==> config.mk <==
export PLATFORM = ihp-sg13g2
export DESIGN_NAME = cam_frame_writer_flat
export DESIGN_NICKNAME = d
export VERILOG_FILES = /design/src/rtl/cam_pkg.sv /design/src/rtl/cam_frame_writer_if.sv /design/src/rtl/cam_sync_edge.sv /design/src/rtl/cam_frame_writer.sv /design/src/flat_wrapper.sv
export SDC_FILE = /design/constraint.sdc
export NUM_CORES = 1
export LEC_CHECK = 0
export BUFFER_PORTS_ARGS = -buffer_cell sg13g2_buf_2
export CAP_MARGIN = 20
export CORE_AREA = 20 20 125 128
export CTS_BUF_LIST = sg13g2_buf_8
export CTS_CLUSTER_DIAMETER = 150
export DETAILED_ROUTE_END_ITERATION = 10
export DIE_AREA = 0 0 145 148
export PLACE_DENSITY = 0.61
export RECOVER_POWER = 50
export REMOVE_ABC_BUFFERS = 1
export SETUP_SLACK_MARGIN = 0.2
export SLEW_MARGIN = 20
export SYNTH_ARGS = -nofsm -noshare
export SYNTH_HDL_FRONTEND = slang
export SYNTH_HIERARCHICAL = 1
export SYNTH_SLANG_ARGS = --single-unit
==> constraint.sdc <==
create_clock -name clk -period 1 [get_ports clk]
set_input_delay 0.1 -clock clk [delete_from_list [all_inputs] [get_ports clk]]
set_output_delay 0.1 -clock clk [all_outputs]
set_load 0.005 [all_outputs]
==> src/rtl/cam_pkg.sv <==
// Shared types and constants for the camera frame writer: FSM encoding,
// RGB444 -> RGB111 bit selection and the default stored frame geometry.
package cam_pkg;

  localparam int unsigned CAM_SCREEN_X_DEF = 160;
  localparam int unsigned CAM_SCREEN_Y_DEF = 120;

  // Channel MSB positions inside the two RGB444 bytes (xxxxRRRR, GGGGBBBB).
  localparam int unsigned R_BIT = 3;
  localparam int unsigned G_BIT = 7;
  localparam int unsigned B_BIT = 3;

  typedef enum logic [1:0] {
    WAIT_FRAME = 2'd0,
    LINE_IDLE  = 2'd1,
    BYTE1      = 2'd2,
    BYTE2      = 2'd3
  } cam_state_e;

  function automatic logic [2:0] rgb444_to_rgb111(input logic [7:0] byte1,
                                                  input logic [7:0] byte2);
    return {byte1[R_BIT], byte2[G_BIT], byte2[B_BIT]};
  endfunction

endpackage

==> src/rtl/cam_frame_writer_if.sv <==
// Camera pin bundle plus the frame-buffer write port driven by the writer.
interface cam_frame_writer_if #(
  parameter int unsigned AW = 15,
  parameter int unsigned DW = 3
);
  logic          cam_pclk;
  logic          cam_vsync;
  logic          cam_href;
  logic [7:0]    cam_data;
  logic [AW-1:0] mem_addr;
  logic [DW-1:0] mem_data;
  logic          mem_we;
  logic          frame_done;

  modport master (
    input  cam_pclk, cam_vsync, cam_href, cam_data,
    output mem_addr, mem_data, mem_we, frame_done
  );

  modport slave (
    output cam_pclk, cam_vsync, cam_href, cam_data,
    input  mem_addr, mem_data, mem_we, frame_done
  );
endinterface

==> src/rtl/cam_sync_edge.sv <==
// Two-flop synchronizer for a slow external level, with registered one-clk
// rising and falling edge pulses derived from the synchronized value.
module cam_sync_edge (
  input  logic clk,
  input  logic rst,
  input  logic d_in,
  output logic rise_o,
  output logic fall_o
);

  logic meta_q, meta_d;
  logic sync_q, sync_d;
  logic prev_q, prev_d;
  logic rise_q, rise_d;
  logic fall_q, fall_d;

  always_comb begin
    meta_d = d_in;
    sync_d = meta_q;
    prev_d = sync_q;
    rise_d = sync_q & ~prev_q;
    fall_d = ~sync_q & prev_q;
  end

  always_ff @(posedge clk or posedge rst) begin
    if (rst) begin
      meta_q <= 1'b0;
      sync_q <= 1'b0;
      prev_q <= 1'b0;
      rise_q <= 1'b0;
      fall_q <= 1'b0;
    end else begin
      meta_q <= meta_d;
      sync_q <= sync_d;
      prev_q <= prev_d;
      rise_q <= rise_d;
      fall_q <= fall_d;
    end
  end

  assign rise_o = rise_q;
  assign fall_o = fall_q;

endmodule

==> src/rtl/cam_frame_writer.sv <==
// Captures an RGB444 two-byte camera stream and writes RGB111 pixels
// linearly into the frame buffer, gated to the stored window size.
module cam_frame_writer
  import cam_pkg::*;
#(
  parameter int unsigned CAM_SCREEN_X = CAM_SCREEN_X_DEF,
  parameter int unsigned CAM_SCREEN_Y = CAM_SCREEN_Y_DEF,
  parameter int unsigned AW           = 15,
  parameter int unsigned DW           = 3
) (
  input logic                clk,
  input logic                rst,
  cam_frame_writer_if.master bus
);

  localparam int unsigned   PIX_TOTAL = CAM_SCREEN_X * CAM_SCREEN_Y;
  localparam int unsigned   CW        = $clog2(CAM_SCREEN_X + 1);
  localparam int unsigned   RW        = $clog2(CAM_SCREEN_Y + 1);
  localparam logic [AW-1:0] ADDR_FULL = AW'(PIX_TOTAL);
  localparam logic [CW-1:0] COL_MAX   = CW'(CAM_SCREEN_X);
  localparam logic [RW-1:0] ROW_MAX   = RW'(CAM_SCREEN_Y);

  logic pclk_rise;
  logic pclk_fall_unused;
  logic vsync_rise;
  logic vsync_fall;

  cam_sync_edge u_pclk_sync (
    .clk    (clk),
    .rst    (rst),
    .d_in   (bus.cam_pclk),
    .rise_o (pclk_rise),
    .fall_o (pclk_fall_unused)
  );

  cam_sync_edge u_vsync_sync (
    .clk    (clk),
    .rst    (rst),
    .d_in   (bus.cam_vsync),
    .rise_o (vsync_rise),
    .fall_o (vsync_fall)
  );

  // href/data get the same two flops as pclk so all three line up at pclk_rise.
  logic       href_meta_q, href_meta_d, href_q, href_d;
  logic [7:0] data_meta_q, data_meta_d, data_q, data_d;

  always_comb begin
    href_meta_d = bus.cam_href;
    href_d      = href_meta_q;
    data_meta_d = bus.cam_data;
    data_d      = data_meta_q;
  end

  always_ff @(posedge clk or posedge rst) begin
    if (rst) begin
      href_meta_q <= 1'b0;
      href_q      <= 1'b0;
      data_meta_q <= 8'h00;
      data_q      <= 8'h00;
    end else begin
      href_meta_q <= href_meta_d;
      href_q      <= href_d;
      data_meta_q <= data_meta_d;
      data_q      <= data_d;
    end
  end

  cam_state_e    state_q, state_d;
  logic [7:0]    byte1_q, byte1_d;
  logic [CW-1:0] col_q, col_d;
  logic [RW-1:0] row_q, row_d;
  logic [AW-1:0] addr_q, addr_d;
  logic [DW-1:0] mem_data_q, mem_data_d;
  logic          mem_we_q, mem_we_d;
  logic          frame_done_q, frame_done_d;
  logic          write_ok_s;
  logic [RW-1:0] row_inc_s;

  always_comb begin
    write_ok_s = (col_q < COL_MAX) && (row_q < ROW_MAX) && (addr_q != ADDR_FULL);
    row_inc_s  = (row_q != ROW_MAX) ? (row_q + RW'(1)) : row_q;

    state_d      = state_q;
    byte1_d      = byte1_q;
    col_d        = col_q;
    row_d        = row_q;
    mem_data_d   = mem_data_q;
    mem_we_d     = 1'b0;
    frame_done_d = 1'b0;
    // Address advances the cycle after the write strobe, so mem_addr holds
    // the pre-increment value while mem_we is high.
    if (mem_we_q) begin
      addr_d = addr_q + AW'(1);
    end else begin
      addr_d = addr_q;
    end

    if ((state_q != WAIT_FRAME) && vsync_rise) begin
      frame_done_d = 1'b1;
      state_d      = WAIT_FRAME;
    end else begin
      case (state_q)
        WAIT_FRAME: begin
          if (vsync_fall) begin
            addr_d  = {AW{1'b0}};
            col_d   = {CW{1'b0}};
            row_d   = {RW{1'b0}};
            state_d = LINE_IDLE;
          end else begin
            state_d = WAIT_FRAME;
          end
        end
        LINE_IDLE: begin
          col_d = {CW{1'b0}};
          if (pclk_rise && href_q) begin
            byte1_d = data_q;
            state_d = BYTE2;
          end else begin
            state_d = LINE_IDLE;
          end
        end
        BYTE2: begin
          if (pclk_rise && href_q) begin
            if (write_ok_s) begin
              mem_we_d   = 1'b1;
              mem_data_d = DW'(rgb444_to_rgb111(byte1_q, data_q));
            end else begin
              mem_we_d   = 1'b0;
            end
            if (col_q != COL_MAX) begin
              col_d = col_q + CW'(1);
            end else begin
              col_d = col_q;
            end
            state_d = BYTE1;
          end else if (pclk_rise) begin
            // Odd byte count: the dangling first byte is dropped.
            row_d   = row_inc_s;
            state_d = LINE_IDLE;
          end else begin
            state_d = BYTE2;
          end
        end
        BYTE1: begin
          if (pclk_rise && href_q) begin
            byte1_d = data_q;
            state_d = BYTE2;
          end else if (pclk_rise) begin
            row_d   = row_inc_s;
            state_d = LINE_IDLE;
          end else begin
            state_d = BYTE1;
          end
        end
        default: begin
          state_d = WAIT_FRAME;
        end
      endcase
    end
  end

  always_ff @(posedge clk or posedge rst) begin
    if (rst) begin
      state_q      <= WAIT_FRAME;
      byte1_q      <= 8'h00;
      col_q        <= {CW{1'b0}};
      row_q        <= {RW{1'b0}};
      addr_q       <= {AW{1'b0}};
      mem_data_q   <= {DW{1'b0}};
      mem_we_q     <= 1'b0;
      frame_done_q <= 1'b0;
    end else begin
      state_q      <= state_d;
      byte1_q      <= byte1_d;
      col_q        <= col_d;
      row_q        <= row_d;
      addr_q       <= addr_d;
      mem_data_q   <= mem_data_d;
      mem_we_q     <= mem_we_d;
      frame_done_q <= frame_done_d;
    end
  end

  assign bus.mem_addr   = addr_q;
  assign bus.mem_data   = mem_data_q;
  assign bus.mem_we     = mem_we_q;
  assign bus.frame_done = frame_done_q;

endmodule

==> src/flat_wrapper.sv <==
// flat-port wrapper written by rule: the top's interface ports become plain ports
module cam_frame_writer_flat import cam_pkg::*;
#(
  parameter int unsigned CAM_SCREEN_X = CAM_SCREEN_X_DEF,
  parameter int unsigned CAM_SCREEN_Y = CAM_SCREEN_Y_DEF,
  parameter int unsigned AW           = 15,
  parameter int unsigned DW           = 3
)
  (clk, rst, bus_cam_pclk, bus_cam_vsync, bus_cam_href, bus_cam_data, bus_mem_addr, bus_mem_data, bus_mem_we, bus_frame_done);
  cam_frame_writer_if #(.AW(AW), .DW(DW)) bus_i ();
  input logic clk;
  input logic rst;
  input wire logic [$bits(bus_i.cam_pclk)-1:0] bus_cam_pclk;
  input wire logic [$bits(bus_i.cam_vsync)-1:0] bus_cam_vsync;
  input wire logic [$bits(bus_i.cam_href)-1:0] bus_cam_href;
  input wire logic [$bits(bus_i.cam_data)-1:0] bus_cam_data;
  output wire logic [$bits(bus_i.mem_addr)-1:0] bus_mem_addr;
  output wire logic [$bits(bus_i.mem_data)-1:0] bus_mem_data;
  output wire logic [$bits(bus_i.mem_we)-1:0] bus_mem_we;
  output wire logic [$bits(bus_i.frame_done)-1:0] bus_frame_done;
  assign bus_i.cam_pclk = bus_cam_pclk;
  assign bus_i.cam_vsync = bus_cam_vsync;
  assign bus_i.cam_href = bus_cam_href;
  assign bus_i.cam_data = bus_cam_data;
  assign bus_mem_addr = bus_i.mem_addr;
  assign bus_mem_data = bus_i.mem_data;
  assign bus_mem_we = bus_i.mem_we;
  assign bus_frame_done = bus_i.frame_done;
  cam_frame_writer #(.CAM_SCREEN_X(CAM_SCREEN_X), .CAM_SCREEN_Y(CAM_SCREEN_Y), .AW(AW), .DW(DW)) u_core (.clk(clk), .rst(rst), .bus(bus_i));
endmodule
* Word-level counts from Yosys, hierarchy flattened
Cells that the tools add are included.
** Word-level totals
- Register bits :: 68
- Bits of input ports :: 13
- Output and inout port bits :: 20
- Word-level logic and storage cells :: 85
** Operators by class
- Add/subtract/negate cells :: 3
- Magnitude comparators :: 2
- Equality and inequality tests :: 12
- Mux-type cells :: 26
- Bitwise operators :: 7
- Reduce and logical (&&, ||, !) cells :: 14
** Operator list (number)
- 15-bit 2-to-1 mux :: 4
- 7-bit 2-to-1 mux :: 4
- 8-bit 2-to-1 mux :: 3
- 8-bit case mux with 3 select lines :: 1
- 15-bit by 1-bit adder with 15-bit output, second input constant :: 1
- 15-bit != test, second input constant :: 1
- 7-bit case mux with 2 select lines :: 1
- 2-bit 2-to-1 mux :: 6
- 8-bit by 1-bit adder with 8-bit output, second input constant :: 1
- 8-bit less-than comparator, second input constant :: 1
- 2-bit by 1-bit != test with 1-bit output, second input constant :: 4
- 8-bit != test, second input constant :: 1
- 2-bit case mux with 4 select lines :: 1
- 7-bit by 1-bit adder with 7-bit output, second input constant :: 1
- 7-bit less-than comparator, second input constant :: 1
- 7-bit != test, second input constant :: 1
- 1-bit 2-to-1 mux :: 6
- 6-bit AND reduction :: 1
- 5-bit AND reduction :: 1
- 2-bit == test, second input constant :: 2
- 1-bit logical AND :: 4
- 2-bit != test, second input constant :: 2
- 1-bit inverter :: 4
- 4-bit AND reduction :: 1
- other kinds (7) :: 11

* Depth between registers and ports, before layout
Gate-level depths: netlist of run 1.
- Word-level depth :: 7
- Depth in mapped cells :: 7
- Depth with buffers taken out :: 5

* Modules after synthesis
Netlist of run 1, hierarchy kept.
** By module, submodules not included
- cam_frame_writer :: instances 1, cells each 204, area each 3739.4 sq um, seq. area each 2155.5 sq um
- cam_sync_edge :: instances 2, cells each 8, area each 268.5 sq um, seq. area each 244.9 sq um

* Least setup slack after synthesis of run 1
OpenSTA, ideal clock, no wires.
- Path kind :: register to register
- Start point :: reg u_core.addr_q[1], in the netlist u_core/bus.mem_addr[1]
- End point :: reg u_core.addr_q[14], in the netlist u_core/bus.mem_addr[14]
- Library setup time :: 0.120 ns
- Arrival time :: 0.933 ns
- Data required time :: 0.880 ns
- Path slack :: -0.052 ns
- Cell stages (with the launch flop) :: 6
- Buffers on the path :: 0
- Period minus slack after synthesis :: 1.052 ns
- Path through :: dfrbpq_1 > nand4_1 > nor4_2 > nand3_1 > xor2_1 > nor2_2
** On the way
- Word-level cells in the longest chain between the ends :: 5
** RTL lines
- start: declaration :: RTL line cam_frame_writer.sv:73 : logic [AW-1:0] addr_q, addr_d;
- start signal: assignment :: RTL line cam_frame_writer.sv:169 : addr_q <= {AW{1'b0}};
- start signal: assignment :: RTL line cam_frame_writer.sv:178 : addr_q <= addr_d;
- 15-bit by 1-bit adder with 15-bit output (*) :: RTL line cam_frame_writer.sv:94 : addr_d = addr_q + AW'(1);
- 15-bit 2-to-1 mux (*) :: RTL line cam_frame_writer.sv:93 : if (mem_we_q) begin
- 15-bit 2-to-1 mux :: RTL line cam_frame_writer.sv:105 : if (vsync_fall) begin
- 15-bit 2-to-1 mux :: RTL line cam_frame_writer.sv:103 : case (state_q)
- 15-bit 2-to-1 mux (*) :: RTL line cam_frame_writer.sv:99 : if ((state_q != WAIT_FRAME) && vsync_rise) begin
- net u_core.addr_d[14] :: RTL line cam_frame_writer.sv:73
Mark *: on every way through the listed nets, which the timed path passes. The rest lies on a longest branch.
A chain may end at the register's enable or synchronous reset.

* Worst setup path in the final report of run 1
- Start point :: reg u_core.addr_q[0], in the netlist u_core/bus.mem_addr[0]
- End point :: reg u_core.addr_q[14], in the netlist u_core/bus.mem_addr[14]
Same word-level chain as after synthesis.

==> summary.txt, run 1 <==
Run status
  • Status: complete, but fails checks
  • Failing checks: negative setup slack

Drt
  • Final ANT Viol Nets: 0
  • Post-route Metal2 wirelength: 3980 um
  • Total Wirelength: 6950 um
  • Wire per inst: 20.7 um
  • DR vias: 1,825
  • DR DRC count: 0
  • Avg Vias per Cell: 5.43
  • Wire length on Metal4: 118 um
  • 1st-iter DRT viols: 117
  • First-pass iteration count of the detailed router: 4
  • Routed wl Metal3: 2830 um

Cells and area
  • P&R area growth vs syn: 33.3%
  • Design area: 0.00562 mm2
  • Post-layout net count: 348
  • Antenna Cells: 0
  • Share of post-route cells with drive strength above 1: 0.289

Synthesis
  • Gate Count Post-Synth: 218
  • Synth warnings: 6
  • Avg Inst Size Synth: 19.4 um2
  • Syn Std Cell Area: 0.00422 mm2

Setup path
  • CP endpoint: u_core/bus.mem_addr[14]
  • CP Data Required Time: 1.06 ns
  • R2R setup slack: -0.006 ns
  • Crit path kind: flop to flop
  • CP max stage cell: dfrbpq_1
  • Reg2reg path depth: 6
  • Crit-path max FO: 3
  • CP Buf/Inv Count: 1
  • Cells along the critical path: nand4_1 > buf_4 > nor4_2 > nand3_1 > xor2_1 > nor2_2
  • Reg-to-Reg End: u_core/bus.mem_addr[14]
  • Worst path arrival time: 1.06 ns
  • Startpoint Class: flop
  • Element type at the critical path end: flop
  • Cell class contributing the biggest share of worst-path delay: simple AND/OR/NAND/NOR gates
  • Critical Path Start: u_core/bus.mem_addr[0]
  • CP max stage delay: 0.18 ns
  • FF-to-FF Start: u_core/bus.mem_addr[0]
  • WP depth: 6

Power and ir drop
  • Pleak: 354 nW
  • NetSw: 0.865 mW
  • Clock power frac: 0.234
  • Switching part of the total: 0.174
  • Internal power: 4.12 mW
  • Max VDD drop: 10.5 mV
  • PD cells: 887 mW/mm2
  • Sequential share of power: 0.638
  • Comb pwr share: 0.128

STA
  • Max-slew violations: 0
  • Final Hold Fails: 0
  • RSZ-0062 raised after global routing: yes
  • Achievable frequency: 0.994 GHz
  • WHS: 0.193 ns
  • Max-fanout violation count: 0
  • # setup viols final: 1
  • Fin Setup TNS: -0.00633 ns
  • Final worst path period share: 1.01
  • Min Tclk post-route: 1.01 ns
  • Clk_skew: 0.00421 ns
  • Post-route setup slack: -0.00633 ns
  • Worst slew margin: 0.908
  • Slew @ Worst Pin: 0.230 ns

Die
  • Site Rows: 27
  • Io pins: 33
  • Die area: 0.0215 mm2
  • # Taps: 0
  • Die W: 145 um
  • Core area: 0.0107 mm2
  • Initial cell density of the core: 0.395
  • DIE HEIGHT: 148 um

Min path
  • Hold WC Path Type: flop to flop
  • WHS Path Cells: 0

Placement
  • Port bufs: 26
  • RePlAce Congestion: 0.517
  • Placed Area: 0.00486 mm2
  • DPL Wire Length: 4690 um

Clock tree
  • Max clock buf depth: 2
  • TritonCTS Buffers: 9
  • CTS tree: built
  • Clock transition at path regs: 0.03 ns
  • Clock Latency Late Sink: 0.17 ns
  • Root Driver: buf_8
  • Clock sink count: 53
  • H-Tree Depth: 3

Flow run
  • MaxCap Viol Count: 0

GRT
  • Tot GR Track Use: 0.0456
  • Global-route wire length before repair: 10,800 um
  • Initial antenna violation count: 0
  • GRT Residual Overflow: 0
  • Vias in the first global route: 1,792
  • Largest net degree at the start of global routing: 9
power groups by stage:
stage | Clock, mW | Sequential [mW] | Combinational, mW
6_report | 1.17 | 3.18 | 0.637
4_1_cts | 1.19 | 3.18 | 0.596
3_5_place_dp | 0 | 3.19 | 0.528
5_1_grt | 1.27 | 3.20 | 0.695
3_3_place_gp | 0 | 3.19 | 0.520
2_1_floorplan | 0 | 3.21 | 0.231
how the worst min path moves through the flow:
stage	start	slack, ns	end
finish	u_core/data_d[3]	0.19	u_core/data_q[3]
global placement	u_core/href_d	0.18	u_core/href_q
detailed placement	u_core/href_d	0.18	u_core/href_q
CTS	bus_cam_data[7]	0.001	u_core/data_d[7]
floorplan	bus_cam_data[3]	0.13	u_core/data_d[3]
global route	u_core/href_d	0.19	u_core/href_q
layout by cell type (no fill, tap or decap), types with 2 or more instances in the layout:
cell           count
a21oi_1            4
a21oi_2            2
and2_1             3
and2_2             3
and4_1             2
buf_1             60
buf_2             35
buf_8             20
dfrbpq_1          42
dfrbpq_2          11
dlygate4sd3_1      5
inv_1             12
mux2_1             5
nand2_1           11
nand2_2            8
nand2b_1           2
nand3_1           11
nand4_1            7
nor2_1            25
nor2_2             6
nor2b_1            4
nor2b_2            2
nor3_2             4
nor4_1             2
nor4_2             3
o21ai_1           18
xnor2_1            9
xor2_1            11
metal layers:
| metal | track usage | vias up | share of wire |
|---|---|---|---|
| Metal1 | - | 1018 | - |
| Metal2 | 0.119 | 778 | 0.57 |
| Metal3 | 0.0701 | 27 | 0.41 |
| Metal4 | 0 | 2 | 0.017 |
| Metal5 | 0 | - | 0.0032 |
state kept, by name, summed over array words and instances (netlist names), 2 cells and up:
name	count
u_core/bus.mem_addr	15
u_core/bus.mem_data	3
u_core/col_q	8
u_core/data_d	2
u_core/data_q	2
u_core/row_q	7
u_core/state_q	2
final cells by class:
cell class,instances,area (um2)
Inverter,9,49.0
Multi-Input combinational cell,150,1620
Clock inverter,3,16.3
Timing Repair Buffer,112,1110
Clock buffer,9,212
Sequential cell,53,2620
Fill cell,593,5060
repair_timing:
action	in CTS	in global routing
pin swaps	33	20
hold buffers	3	2
endpoints found under the setup margin	31	38
hold endpoints to repair	3	2
setup buffers	21	7
resized for setup	39	17
through the flow:
stage	instances	worst slack [ns]	utilization	power, mW
3_3_place_gp	291	-0.0236	0.455	3.71
6_report	336	-0.00633	0.527	4.99
4_1_cts	327	-0.00577	0.512	4.97
3_5_place_dp	291	-0.0394	0.455	3.72
5_1_grt	336	-0.0759	0.527	5.16
2_1_floorplan	212	-0.0756	-	3.44
No activity file was read; power rests on OpenSTA's default activity.
==> inputs of run 2 (changes only) <==
- CORE_AREA: 20 20 125 128 -> 20 20 114 117
- DIE_AREA: 0 0 145 148 -> 0 0 134 137
- PLACE_DENSITY: 0.61 -> 0.73
- SLEW_MARGIN: 20 -> unset
==> run 2 against run 1 <==
The run still ends with negative setup slack unresolved. Critical path type unchanged. Clock skew is 0.0020 ns lower. Clock power hardly changed. Sequential share of layout area is 0.84 points higher. Design area is 1.8% lower. Non-clock buffer count is 13 lower. Register-to-register slack worse by 0.07 ns. Global-route usage is 0.82 points higher. Largest cell class unchanged. Routed wire length is 3.1% higher. Sequential power hardly changed. Via count is 0.11% higher. Critical endpoint is now u_core/bus.mem_addr[7]. Critical path depth is 1 higher.
==> summary.txt, run 2 (synthesized netlist as in run 1, its figures left out) <==
Run status
  • Status: complete, but fails checks
  • Failing checks: negative setup slack

Die
  • Die W: 134 um
  • Initial cell density of the core: 0.497
  • Die area: 0.0184 mm2
  • Io pins: 33
  • DIE HEIGHT: 137 um
  • # Taps: 0
  • Site Rows: 24
  • Core area: 0.00849 mm2

Clock tree
  • Clock sink count: 53
  • Max clock buf depth: 2
  • Root Driver: buf_8
  • Clock transition at path regs: 0.03 ns
  • TritonCTS Buffers: 9
  • H-Tree Depth: 3
  • Clock Latency Late Sink: 0.17 ns
  • CTS tree: built

Cells and area
  • Post-layout net count: 335
  • Most frequent cells in the layout: 46 x buf_1, 43 x dfrbpq_1, 38 x buf_2
  • P&R area growth vs syn: 30.8%
  • Share of post-route cells with drive strength above 1: 0.322
  • Max FFs per register: 15
  • Commonest non-fill, non-tap cell in the layout: buf_1
  • Antenna Cells: 0

Setup path
  • Startpoint Class: flop
  • CP max stage cell: dfrbpq_2
  • Crit path kind: flop to flop
  • CP max stage delay: 0.19 ns
  • Cells along the critical path: buf_4 > buf_8 > and4_1 > and2_1 > nand4_1 > xor2_1 > nor2_1
  • Crit-path max FO: 5
  • CP Data Required Time: 1.05 ns
  • Element type at the critical path end: flop
  • Worst path arrival time: 1.13 ns

STA
  • Final Hold Fails: 0
  • Slew @ Worst Pin: 0.246 ns
  • Achievable frequency: 0.927 GHz
  • Max-slew violations: 0
  • Final worst path period share: 1.08
  • RSZ-0062 raised after global routing: yes
  • Max-fanout violation count: 0
  • Worst slew margin: 0.902
  • # setup viols final: 4
  • Min Tclk post-route: 1.08 ns
  • Clk_skew: 0.00217 ns
  • Post-route setup slack: -0.0784 ns

Placement
  • Port bufs: 26
  • DPL Wire Length: 4630 um
  • RePlAce Congestion: 0.476
  • Dpl ws: -0.0619 ns

Power and ir drop
  • Pleak: 229 nW
  • Max VDD drop: 8.07 mV
  • PD cells: 903 mW/mm2
  • Post-route total power: 4.98 mW

GRT
  • Global-route wire length before repair: 11,100 um
  • GRT Residual Overflow: 0
  • Largest net degree at the start of global routing: 9
  • Tot GR Track Use: 0.0538
  • Initial antenna violation count: 0
  • Vias in the first global route: 1,830

Drt
  • Routed wl Metal3: 2920 um
  • DR DRC count: 0
  • Total Wirelength: 7170 um
  • DR vias: 1,827
  • 1st-iter DRT viols: 136
  • Wire per inst: 22.2 um
  • Post-route Metal2 wirelength: 4120 um
  • First-pass iteration count of the detailed router: 4
  • Avg Vias per Cell: 5.66
  • Final ANT Viol Nets: 0
  • Wire length on Metal4: 126 um

Min path
  • Hold WC Path Type: primary input to flop

Flow run
  • MaxCap Viol Count: 0
## run 2: cell count changes in the layout (fill, tap and decap cells not counted), moves of 2 or more
cell     delta
buf_1      -14
nor2_2      +4
buf_8       -2
nand2_2     +4
nand2_1     -4
buf_2       +3
nor2_1      -4
## run 2: through the flow
step	instance area, um2	cells	utilization	hold WS, ns	setup TNS [ns]
after CTS	5350	312	0.629	0.00374	-0.103
after detailed placement	4740	282	0.558	0.184	-0.217
after global placement	4740	282	0.558	0.184	-0.0280
final	5520	323	0.650	0.0146	-0.171
after floorplan	4150	212	-	0.132	-3.45
after global routing	5520	323	0.650	0.00301	-0.714
## run 2: layout make-up
type	count	area, um2
repair buffers	99	985
inverters	9	49.0
clock inverters	3	16.3
flip-flops and latches	53	2610
multi-input cells	150	1640
clock buffers	9	212
fillers	389	2970
## run 2: power by group
group | switching (mW) | internal [mW] | total [mW]
Combinational | 0.292 | 0.337 | 0.629
Sequential | 0.0992 | 3.11 | 3.20
Clock | 0.478 | 0.671 | 1.15
Total | 0.869 | 4.11 | 4.98
## run 2: critical path: cells and delay by family (launching register included)
| family | cells | cell delay [ns] |
|---|---|---|
| buffers and inverters | 2 | 0.16 |
| and+or+nand+nor | 4 | 0.47 |
| xor gates and xnor gates | 1 | 0.13 |
| DFF | 1 | 0.19 |
## run 2: final timing paths
kind,from,end,slack (ns),cells after the start
worst max-delay path,u_core/bus.mem_addr[1],u_core/bus.mem_addr[7],-0.08,7
worst min-delay path,bus_cam_data[7],u_core/data_d[7],0.01,1
worst max register to register,u_core/bus.mem_addr[1],u_core/bus.mem_addr[7],-0.08,7
worst min register to register,u_core/href_d,u_core/href_q,0.19,0
max in group asynchronous,rst,u_core/bus.mem_data[0],0.38,4
min in group asynchronous,rst,u_core/u_pclk_sync/rise_o,0.22,2
## run 2: metal layers
| layer | vias to the layer above | share of wire | GRT usage |
|---|---|---|---|
| Metal2 | 811 | 0.57 | 0.143 |
| Metal4 | 0 | 0.018 | 0 |
| Metal5 | - | 0 | 0 |
| Metal1 | 994 | - | - |
| Metal3 | 22 | 0.41 | 0.0790 |
## run 2: repair_timing
| item | CTS | global route |
|---|---|---|
| endpoints found under the setup margin | 34 | 36 |
| pin swaps | 30 | 26 |
| setup buffers | 18 | 7 |
| hold endpoints to repair | 0 | 4 |
| hold buffers | 0 | 4 |
| gates resized for setup | 50 | 12 |
